==> src/rtl/note_track_if.sv <==
// Chart sequencer, button judge and LED renderer signals of one note lane.
// master = the surrounding game logic, slave = note_track.
`timescale 1ns/1ps
interface note_track_if #(
    parameter int ROWS = 8
);
    logic            start;
    logic            stop;
    logic            spawn_valid;
    logic [1:0]      spawn_color;
    logic            spawn_ready;
    logic            delete_note;
    logic            node_R;
    logic            node_B;
    logic [2:0]      offset;
    logic [ROWS-1:0] lane_R;
    logic [ROWS-1:0] lane_B;
    logic            miss;
    logic            busy;

    modport master (
        output start, stop, spawn_valid, spawn_color, delete_note,
        input  spawn_ready, node_R, node_B, offset, lane_R, lane_B, miss, busy
    );

    modport slave (
        input  start, stop, spawn_valid, spawn_color, delete_note,
        output spawn_ready, node_R, node_B, offset, lane_R, lane_B, miss, busy
    );
endinterface

==> src/rtl/note_track.sv <==
// Scrolling red/blue note lane: one-entry intake buffer, ROWS-deep shift track, judge row and miss detection.
// Optional macro NOTE_TRACK_MISS_GRACE_EN: a delete in the cycle after a shift still cancels the departed row's miss.
`timescale 1ns/1ps
module note_track #(
    parameter int ROWS     = 8,
    parameter int TICK_DIV = 3125000
) (
    input  logic        clk,
    input  logic        rst,
    note_track_if.slave bus
);
    localparam int DIV_W = (TICK_DIV > 2) ? $clog2(TICK_DIV) : 1;

    typedef enum logic [1:0] {
        S_IDLE,
        S_RUN,
        S_DRAIN
    } state_t;

    state_t          state_q,      state_d;
    logic [DIV_W-1:0] div_q,       div_d;
    logic [2:0]      offset_q,     offset_d;
    logic [ROWS-1:0] lane_r_q,     lane_r_d;
    logic [ROWS-1:0] lane_b_q,     lane_b_d;
    logic            pend_valid_q, pend_valid_d;
    logic [1:0]      pend_color_q, pend_color_d;
    logic            miss_q,       miss_d;
`ifdef NOTE_TRACK_MISS_GRACE_EN
    logic            post_shift_q, post_shift_d;
    logic            miss_cand_q,  miss_cand_d;
`endif

    logic active;
    logic tick;
    logic shift;
    logic row0_full;
    logic del_hit;
    logic row0_clear_ok;
    logic spawn_ready;
    logic accept;

    // NOTE: every state register, including the whole track, is reset; an
    // async rst mid-song must leave no stale notes or pending misses behind.
    always_ff @(posedge clk or posedge rst) begin
        if (rst) begin
            state_q      <= S_IDLE;
            div_q        <= '0;
            offset_q     <= '0;
            lane_r_q     <= '0;
            lane_b_q     <= '0;
            pend_valid_q <= 1'b0;
            pend_color_q <= '0;
            miss_q       <= 1'b0;
`ifdef NOTE_TRACK_MISS_GRACE_EN
            post_shift_q <= 1'b0;
            miss_cand_q  <= 1'b0;
`endif
        end else begin
            // NOTE: non-blocking assignments so every register samples the
            // pre-edge values computed by the combinational block.
            state_q      <= state_d;
            div_q        <= div_d;
            offset_q     <= offset_d;
            lane_r_q     <= lane_r_d;
            lane_b_q     <= lane_b_d;
            pend_valid_q <= pend_valid_d;
            pend_color_q <= pend_color_d;
            miss_q       <= miss_d;
`ifdef NOTE_TRACK_MISS_GRACE_EN
            post_shift_q <= post_shift_d;
            miss_cand_q  <= miss_cand_d;
`endif
        end
    end

    always_comb begin
        active      = (state_q != S_IDLE);
        tick        = active && (div_q == DIV_W'(TICK_DIV - 1));
        shift       = tick && (offset_q == 3'd7);
        row0_full   = lane_r_q[0] | lane_b_q[0];
        del_hit     = bus.delete_note && active && row0_full;
        spawn_ready = (state_q == S_RUN) && !pend_valid_q;
        accept      = bus.spawn_valid && spawn_ready;
`ifdef NOTE_TRACK_MISS_GRACE_EN
        row0_clear_ok = !post_shift_q;
`else
        row0_clear_ok = 1'b1;
`endif

        // NOTE: defaults first so no path through this block infers a latch.
        state_d      = state_q;
        div_d        = div_q;
        offset_d     = offset_q;
        lane_r_d     = lane_r_q;
        lane_b_d     = lane_b_q;
        pend_valid_d = pend_valid_q;
        pend_color_d = pend_color_q;
        miss_d       = 1'b0;
`ifdef NOTE_TRACK_MISS_GRACE_EN
        post_shift_d = shift;
        miss_cand_d  = shift && row0_full && !del_hit;
        miss_d       = miss_cand_q && !(bus.delete_note && active);
`else
        miss_d       = shift && row0_full && !del_hit;
`endif

        unique case (state_q)
            S_IDLE:  if (bus.start) state_d = S_RUN;
            S_RUN:   if (bus.stop)  state_d = S_DRAIN;
            S_DRAIN: if ((lane_r_q == '0) && (lane_b_q == '0) && !pend_valid_q)
                         state_d = S_IDLE;
            default: state_d = S_IDLE;
        endcase

        if (active) begin
            div_d = tick ? '0 : div_q + 1'b1;
            if (tick) offset_d = offset_q + 3'd1;
        end

        if (shift) begin
            // Departing row 0 drops off; pending colour (or blank) enters the top.
            lane_r_d     = {pend_valid_q & pend_color_q[1], lane_r_q[ROWS-1:1]};
            lane_b_d     = {pend_valid_q & pend_color_q[0], lane_b_q[ROWS-1:1]};
            pend_valid_d = accept;
            pend_color_d = accept ? bus.spawn_color : pend_color_q;
        end else begin
            if (accept) begin
                pend_valid_d = 1'b1;
                pend_color_d = bus.spawn_color;
            end
            if (del_hit && row0_clear_ok) begin
                lane_r_d[0] = 1'b0;
                lane_b_d[0] = 1'b0;
            end
        end

        // Entering RUN and returning to IDLE both start from an empty lane.
        if ((state_q == S_IDLE) || (state_d == S_IDLE)) begin
            div_d        = '0;
            offset_d     = '0;
            lane_r_d     = '0;
            lane_b_d     = '0;
            pend_valid_d = 1'b0;
            pend_color_d = '0;
        end
    end

    assign bus.spawn_ready = spawn_ready;
    assign bus.node_R      = lane_r_q[0];
    assign bus.node_B      = lane_b_q[0];
    assign bus.offset      = offset_q;
    assign bus.lane_R      = lane_r_q;
    assign bus.lane_B      = lane_b_q;
    assign bus.miss        = miss_q;
    assign bus.busy        = (state_q != S_IDLE);
endmodule

==> src/flat_wrapper.sv <==
// flat-port wrapper written by rule: the top's interface ports become plain ports
module note_track_flat 
#(
    parameter int ROWS     = 8,
    parameter int TICK_DIV = 3125000
)
  (clk, rst, bus_start, bus_stop, bus_spawn_valid, bus_spawn_color, bus_delete_note, bus_spawn_ready, bus_node_R, bus_node_B, bus_offset, bus_lane_R, bus_lane_B, bus_miss, bus_busy);
  note_track_if #(.ROWS(ROWS)) bus_i ();
  input  logic clk;
  input  logic rst;
  input wire logic [$bits(bus_i.start)-1:0] bus_start;
  input wire logic [$bits(bus_i.stop)-1:0] bus_stop;
  input wire logic [$bits(bus_i.spawn_valid)-1:0] bus_spawn_valid;
  input wire logic [$bits(bus_i.spawn_color)-1:0] bus_spawn_color;
  input wire logic [$bits(bus_i.delete_note)-1:0] bus_delete_note;
  output wire logic [$bits(bus_i.spawn_ready)-1:0] bus_spawn_ready;
  output wire logic [$bits(bus_i.node_R)-1:0] bus_node_R;
  output wire logic [$bits(bus_i.node_B)-1:0] bus_node_B;
  output wire logic [$bits(bus_i.offset)-1:0] bus_offset;
  output wire logic [$bits(bus_i.lane_R)-1:0] bus_lane_R;
  output wire logic [$bits(bus_i.lane_B)-1:0] bus_lane_B;
  output wire logic [$bits(bus_i.miss)-1:0] bus_miss;
  output wire logic [$bits(bus_i.busy)-1:0] bus_busy;
  assign bus_i.start = bus_start;
  assign bus_i.stop = bus_stop;
  assign bus_i.spawn_valid = bus_spawn_valid;
  assign bus_i.spawn_color = bus_spawn_color;
  assign bus_i.delete_note = bus_delete_note;
  assign bus_spawn_ready = bus_i.spawn_ready;
  assign bus_node_R = bus_i.node_R;
  assign bus_node_B = bus_i.node_B;
  assign bus_offset = bus_i.offset;
  assign bus_lane_R = bus_i.lane_R;
  assign bus_lane_B = bus_i.lane_B;
  assign bus_miss = bus_i.miss;
  assign bus_busy = bus_i.busy;
  note_track #(.ROWS(ROWS), .TICK_DIV(TICK_DIV)) u_core (.clk(clk), .rst(rst), .bus(bus_i));
endmodule
==> config.mk <==
export PLATFORM = asap7
export DESIGN_NAME = note_track_flat
export DESIGN_NICKNAME = d
export VERILOG_FILES = /design/src/rtl/note_track_if.sv /design/src/rtl/note_track.sv /design/src/flat_wrapper.sv
export SDC_FILE = /design/constraint.sdc
export NUM_CORES = 1
export LEC_CHECK = 0
export ABC_AREA = 1
export ABC_CLOCK_PERIOD_IN_PS = 410
export BUFFER_PORTS_ARGS = -buffer_cell BUFx2_ASAP7_75t_R
export CAP_MARGIN = 20
export CORE_UTILIZATION = 64
export CORNER = BC
export CTS_CLUSTER_DIAMETER = 40
export DETAILED_ROUTE_END_ITERATION = 6
export HOLD_SLACK_MARGIN = 2.0
export PLACE_DENSITY_LB_ADDON = 0.15
export REMOVE_ABC_BUFFERS = 1
export SYNTH_ARGS = -nofsm -noshare
export SYNTH_HDL_FRONTEND = slang
export SYNTH_SLANG_ARGS = --single-unit
==> constraint.sdc <==
# times in ps, capacitances in fF
create_clock -name clk -period 410 [get_ports clk]
set_clock_uncertainty 10 [all_clocks]
set_input_delay 41 -clock clk [delete_from_list [all_inputs] [get_ports clk]]
set_output_delay 41 -clock clk [all_outputs]
set_load 5 [all_outputs]
=== Word-level counts from Yosys, hierarchy flattened ===
Cells that the tools add are included.

* Add/sub/neg operators: 2
* Equal/unequal tests: 4
* Muxes and demuxes: 22
* Bitwise gates (word level): 3
* Reductions and logical operators: 25

{| class="wikitable"
|+ Operators by type and width
! cell !! number
|-
| 22-bit 2-to-1 mux || 3
|-
| 22-bit by 1-bit adder with 22-bit output (second input constant) || 1
|-
| 22-bit == test (second input constant) || 1
|-
| 8-bit zero test || 2
|-
| 8-bit 2-to-1 mux || 2
|-
| 7-bit 2-to-1 mux || 2
|-
| 1-bit logical AND || 10
|-
| 2-bit 2-to-1 mux || 5
|-
| 2-bit nonzero test || 5
|-
| 3-bit 2-to-1 mux || 3
|-
| 1-bit 2-to-1 mux || 6
|-
| 2-bit one-hot mux with 3 select lines || 1
|-
| 3-bit nonzero test || 2
|-
| 2-bit zero test || 2
|-
| 3-bit by 1-bit adder with 3-bit output (second input constant) || 1
|-
| 3-bit == test (second input constant) || 1
|-
| 1-bit bitwise AND || 2
|-
| 2-bit by 1-bit == test with 1-bit output (second input constant) || 1
|-
| 2-bit == test (second input constant) || 1
|-
| 1-bit zero test || 2
|-
| 2-bit AND reduction || 1
|-
| 1-bit logical OR || 1
|-
| 1-bit bitwise OR || 1
|}

* Bits in registers: 47
* Bits of input ports: 8
* Output and inout bits: 24
* Logic and storage cells: 66

=== Longest topological paths before layout ===
* Depth after elaboration: 9
* Gate-level depth with buffers: 11
* Mapped depth without buffers: 9

=== Worst setup path before layout ===
Ideal clock, no wire load.

* Kind: flip-flop to flip-flop
* From: register u_core.div_q[17]
* To: register u_core.lane_b_q[1] (netlist: u_core.bus.lane_B[1])
* Setup time: 15.0 ps
* Arrival time: 190.9 ps
* Data required time: 385.0 ps
* Slack: 194.1 ps
* Cell stages (with the launch flop): 10
* Path buffers: 1
* Path through: DFFASRHQNx1 > NOR2x2 > NAND2x1 > NOR2x2 > NAND2x2 > NOR2x2 > NAND3x2 > BUFx3 > NAND3x1 > OAI21x1

* Word-level cells in the longest chain between the ends: 4

{| class="wikitable"
|+ Ends and longest elaborated chain
! what !! line !! RTL
|-
| from (decl) || note_track.sv:21 || <nowiki>logic [DIV_W-1:0] div_q, div_d;</nowiki>
|-
| from (signal assigned) || note_track.sv:62 || <nowiki>div_q <= div_d;</nowiki>
|-
| 22-bit == test || note_track.sv:78 || <nowiki>tick = active && (div_q == DIV_W'(TICK_DIV - 1));</nowiki>
|-
| 1-bit logical AND || note_track.sv:78 ||
|-
| 1-bit logical AND || note_track.sv:79 || <nowiki>shift = tick && (offset_q == 3'd7);</nowiki>
|-
| 2-bit nonzero test (no source line) || - ||
|-
| to (signal assigned) || note_track.sv:65 || <nowiki>lane_b_q <= lane_b_d;</nowiki>
|-
| to (decl) || note_track.sv:24 || <nowiki>logic [ROWS-1:0] lane_b_q, lane_b_d;</nowiki>
|}

Every way passes these cells.
A chain may end at the register's enable or synchronous reset.

=== Final worst setup path ===
* From: register u_core.lane_r_q[0] (netlist: u_core.bus.lane_R[0])
* To: register u_core.lane_b_q[1] (netlist: u_core.bus.lane_B[1])

* Word-level cells in the longest chain between the ends: 8

{| class="wikitable"
|+ Ends and longest elaborated chain
! what !! line !! RTL
|-
| from (decl) || note_track.sv:23 || <nowiki>logic [ROWS-1:0] lane_r_q, lane_r_d;</nowiki>
|-
| from (signal assigned) || note_track.sv:64 || <nowiki>lane_r_q <= lane_r_d;</nowiki>
|-
| 8-bit zero test (*) || note_track.sv:110 || <nowiki>S_DRAIN: if ((lane_r_q == '0) && (lane_b_q == '0) && !pend_valid_q)</nowiki>
|-
| 1-bit logical AND (*) (2 in a row) || note_track.sv:110 ||
|-
| 2-bit 2-to-1 mux (*) || note_track.sv:110 ||
|-
| 2-bit one-hot mux with 3 select lines (*) || note_track.sv:107 || <nowiki>unique case (state_q)</nowiki>
|-
| 2-bit zero test (*) || note_track.sv:138 || <nowiki>if ((state_q == S_IDLE) || (state_d == S_IDLE)) begin</nowiki>
|-
| 1-bit logical OR (*) || note_track.sv:138 ||
|-
| 8-bit 2-to-1 mux / 2-bit nonzero test (equally long branches) || - ||
|}

Every way passes the cells marked *; elsewhere a longest branch is shown, timed or not.

==> metrics.cfg <==
[setup_path]
path_cells=NAND2x1 -> OR3x1 -> OAI21x1 -> NAND2x2 -> BUFx3 -> NAND3x1 -> OAI21x1
crit_arrival_ps=288
crit_buf_inv=1
worstSetupPathType=reg2reg
start_kind=flip-flop
cp_slowest_cell=DFFASRHQNx1
cpPeakStageDelay_ps=54
cp_max_fo=35
critPathCaptureType=flip-flop
critical-path-top-delay-family=simple AND/OR/NAND/NOR gates
cpMostUsedCell=OAI21x1
worstPathRequired_ps=437

[yosys]
ys_ff_latch=47
ys_types=28
postSynthCellCount=313
syn_avg_cell_area_um2=0.138
ys_seq_area_share_pct=41.2
synthesis.area_um2=43.3
yosys_warnings=1

[clocking]
cts-resized-gates=0
clock_sinks=47
cts_buffers=5
cts-root-buf=BUFx2
postCtsSetupBuffers=0
htreeDepth=2
clockBufferDepth=2
ctsHoldBuffers=2
clk_latency_ps=41
path_clk_slew_ps=30
cts_tree=done

[sta]
tightest_slew_ps=117
hold_violations=0
slew_headroom_pct=63.4
fin_setup_tns_ps=0
fmax_mhz=3840
period_share_pct=63.5
setup-violations-final=0
rsz0062_at_grt=no
period_minus_slack_ps=260
slew_violations=0

[finish]
layout.area.seq_um2=17.8
fin_nets=396
syn2layout_area_growth_pct=13.3
multi_input_area_um2=21.7
drive_gt1_share_pct=19.3
diodes=0
n_fill_cell=369

[die]
start_util_pct=65.5
die_w_um=10.2
die_area_um2=104
core_area_um2=66.0
dieHeight_um=10.2
core.rowCount=30
ios=32

[job]
drv_cap=0

[status]
status=finished clean

[power_and_ir_drop]
power_mw=0.210
p_leak_nw=24.2
power_density_nw_per_um2=4290
max-vdd-ir-drop_mv=1.62

[routing]
drtIter0Drc=37
viasPerCell=6.14
ant_nets=0
firstDrtPassIters=3
routed_wl_um=692
wl_per_cell_um=1.54
vias=2758
drc=0

[grt]
grt_max_degree=48
grt_usage_pct=8.74
grt_pass1_vias=2652
grt_pass1_wl_um=1150
overflow=0

[placement]
portBuffers=31
gp_congestion=0.542
dpl.hpwl_um=522

[hold_path]
min_path_type=in2reg

[synth_stat cells (all sizes together)]
| master | n | area, um2 |
|---|---|---|
| AND2 | 11 | 0.962 |
| AND3 | 19 | 1.66 |
| AND4 | 4 | 0.408 |
| AO21 | 8 | 0.700 |
| AO22 | 1 | 0.131 |
| AOI21 | 5 | 0.583 |
| BUF | 13 | 1.33 |
| DFFASRHQN | 47 | 17.8 |
| INV | 53 | 2.36 |
| NAND2 | 49 | 4.64 |
| NAND3 | 26 | 4.30 |
| NOR2 | 39 | 3.65 |
| NOR3 | 5 | 0.802 |
| OA21 | 2 | 0.204 |
| OAI21 | 20 | 2.33 |
| OR3 | 2 | 0.175 |
| OR4 | 2 | 0.204 |
| TIEHI | 1 | 0.0437 |
| XOR2 | 6 | 0.962 |
[tightest hold or removal path, stage by stage]
cell and delay (ps):
BUFx2 13, NAND2x1 11, OAI21x1 6
[state kept, by name, indices dropped and copies added, names as in the netlist]
signal / count
u_core.bus.lane_R: 8
u_core.state_q: 2
u_core.div_q: 22
u_core.bus.lane_B: 8
u_core.bus.miss: 1
u_core.pend_valid_q: 1
u_core.bus.offset: 3
u_core.pend_color_q: 2
[path summary, 6_finish.rpt]
kind,to,from,slack (ps),depth (start not counted)
setup / recovery,u_core.bus.lane_B[1],u_core.bus.lane_R[0],150,7
hold / removal,u_core.pend_valid_q,bus_spawn_valid,5,3
setup reg to reg,u_core.bus.lane_B[1],u_core.bus.lane_R[0],150,7
hold reg to reg,u_core.bus.lane_R[0],u_core.bus.lane_R[0],32,1
max in group asynchronous,u_core.div_q[4],rst,342,3
min in group asynchronous,u_core.div_q[9],rst,15,3
[area by class of cell]
type                    instances  share of cell area (%)
tie cells                      47                    4.19
clock buffers                   8                    1.52
multi-input cells             199                    44.3
flip-flops and latches         47                    36.3
inverters                      53                    4.82
well taps                      60                    3.57
repair buffers                 35                    5.26
[cell families (layout without fill, tap and decap cells)]
kind of cell	after synthesis	after routing	share of synthesized area, %
buffers and inverters	66	96	8.53
AOI/OAI and AO/OA	36	36	9.13
other	1	47	0.101
and+or+nand+nor	157	157	38.8
xor gates and xnor gates	6	6	2.22
DFF	47	47	41.2
[layer usage]
layer	up-vias	global-route usage (%)	wire, um
M1	1074	-	-
M2	1527	20.1	262
M3	140	17.3	341
M4	17	2.60	69
M5	0	2.88	19
M6	0	0	0
M7	-	0	0
[layout by cell type (no fill, tap or decap), drive strengths merged]
master / instances
AND2: 11
AND3: 19
AND4: 4
AO21: 8
AO22: 1
AOI21: 5
BUF: 43
DFFASRHQN: 47
INV: 53
NAND2: 49
NAND3: 26
NOR2: 39
NOR3: 5
OA21: 2
OAI21: 20
OR3: 2
OR4: 2
TIEHI: 47
XOR2: 6
[stage by stage]
step / instances / utilization, % / worst slack [ps] / hold slack [ps] / area, um2
floorplan: 346 / - / 115 / 29.5 / 43.9
finish: 449 / 74.2 / 150 / 4.52 / 49.0
CTS: 449 / 74.2 / 153 / 3.43 / 49.0
detailed placement: 439 / 72.9 / 158 / 32.4 / 48.1
global route: 449 / 74.2 / 140 / 3.04 / 49.0
global placement: 439 / 72.9 / 160 / 31.1 / 48.1
[power by group]
group	internal, mW	total (mW)	switching (mW)	leakage [nW]
clock network	0.0393	0.0936	0.0543	0.533
registers	0.0997	0.100	0.000735	4.84
logic	0.00395	0.0162	0.0122	18.8
total	0.143	0.210	0.0672	24.2
Note: power is estimated with default switching activity, not from simulation.
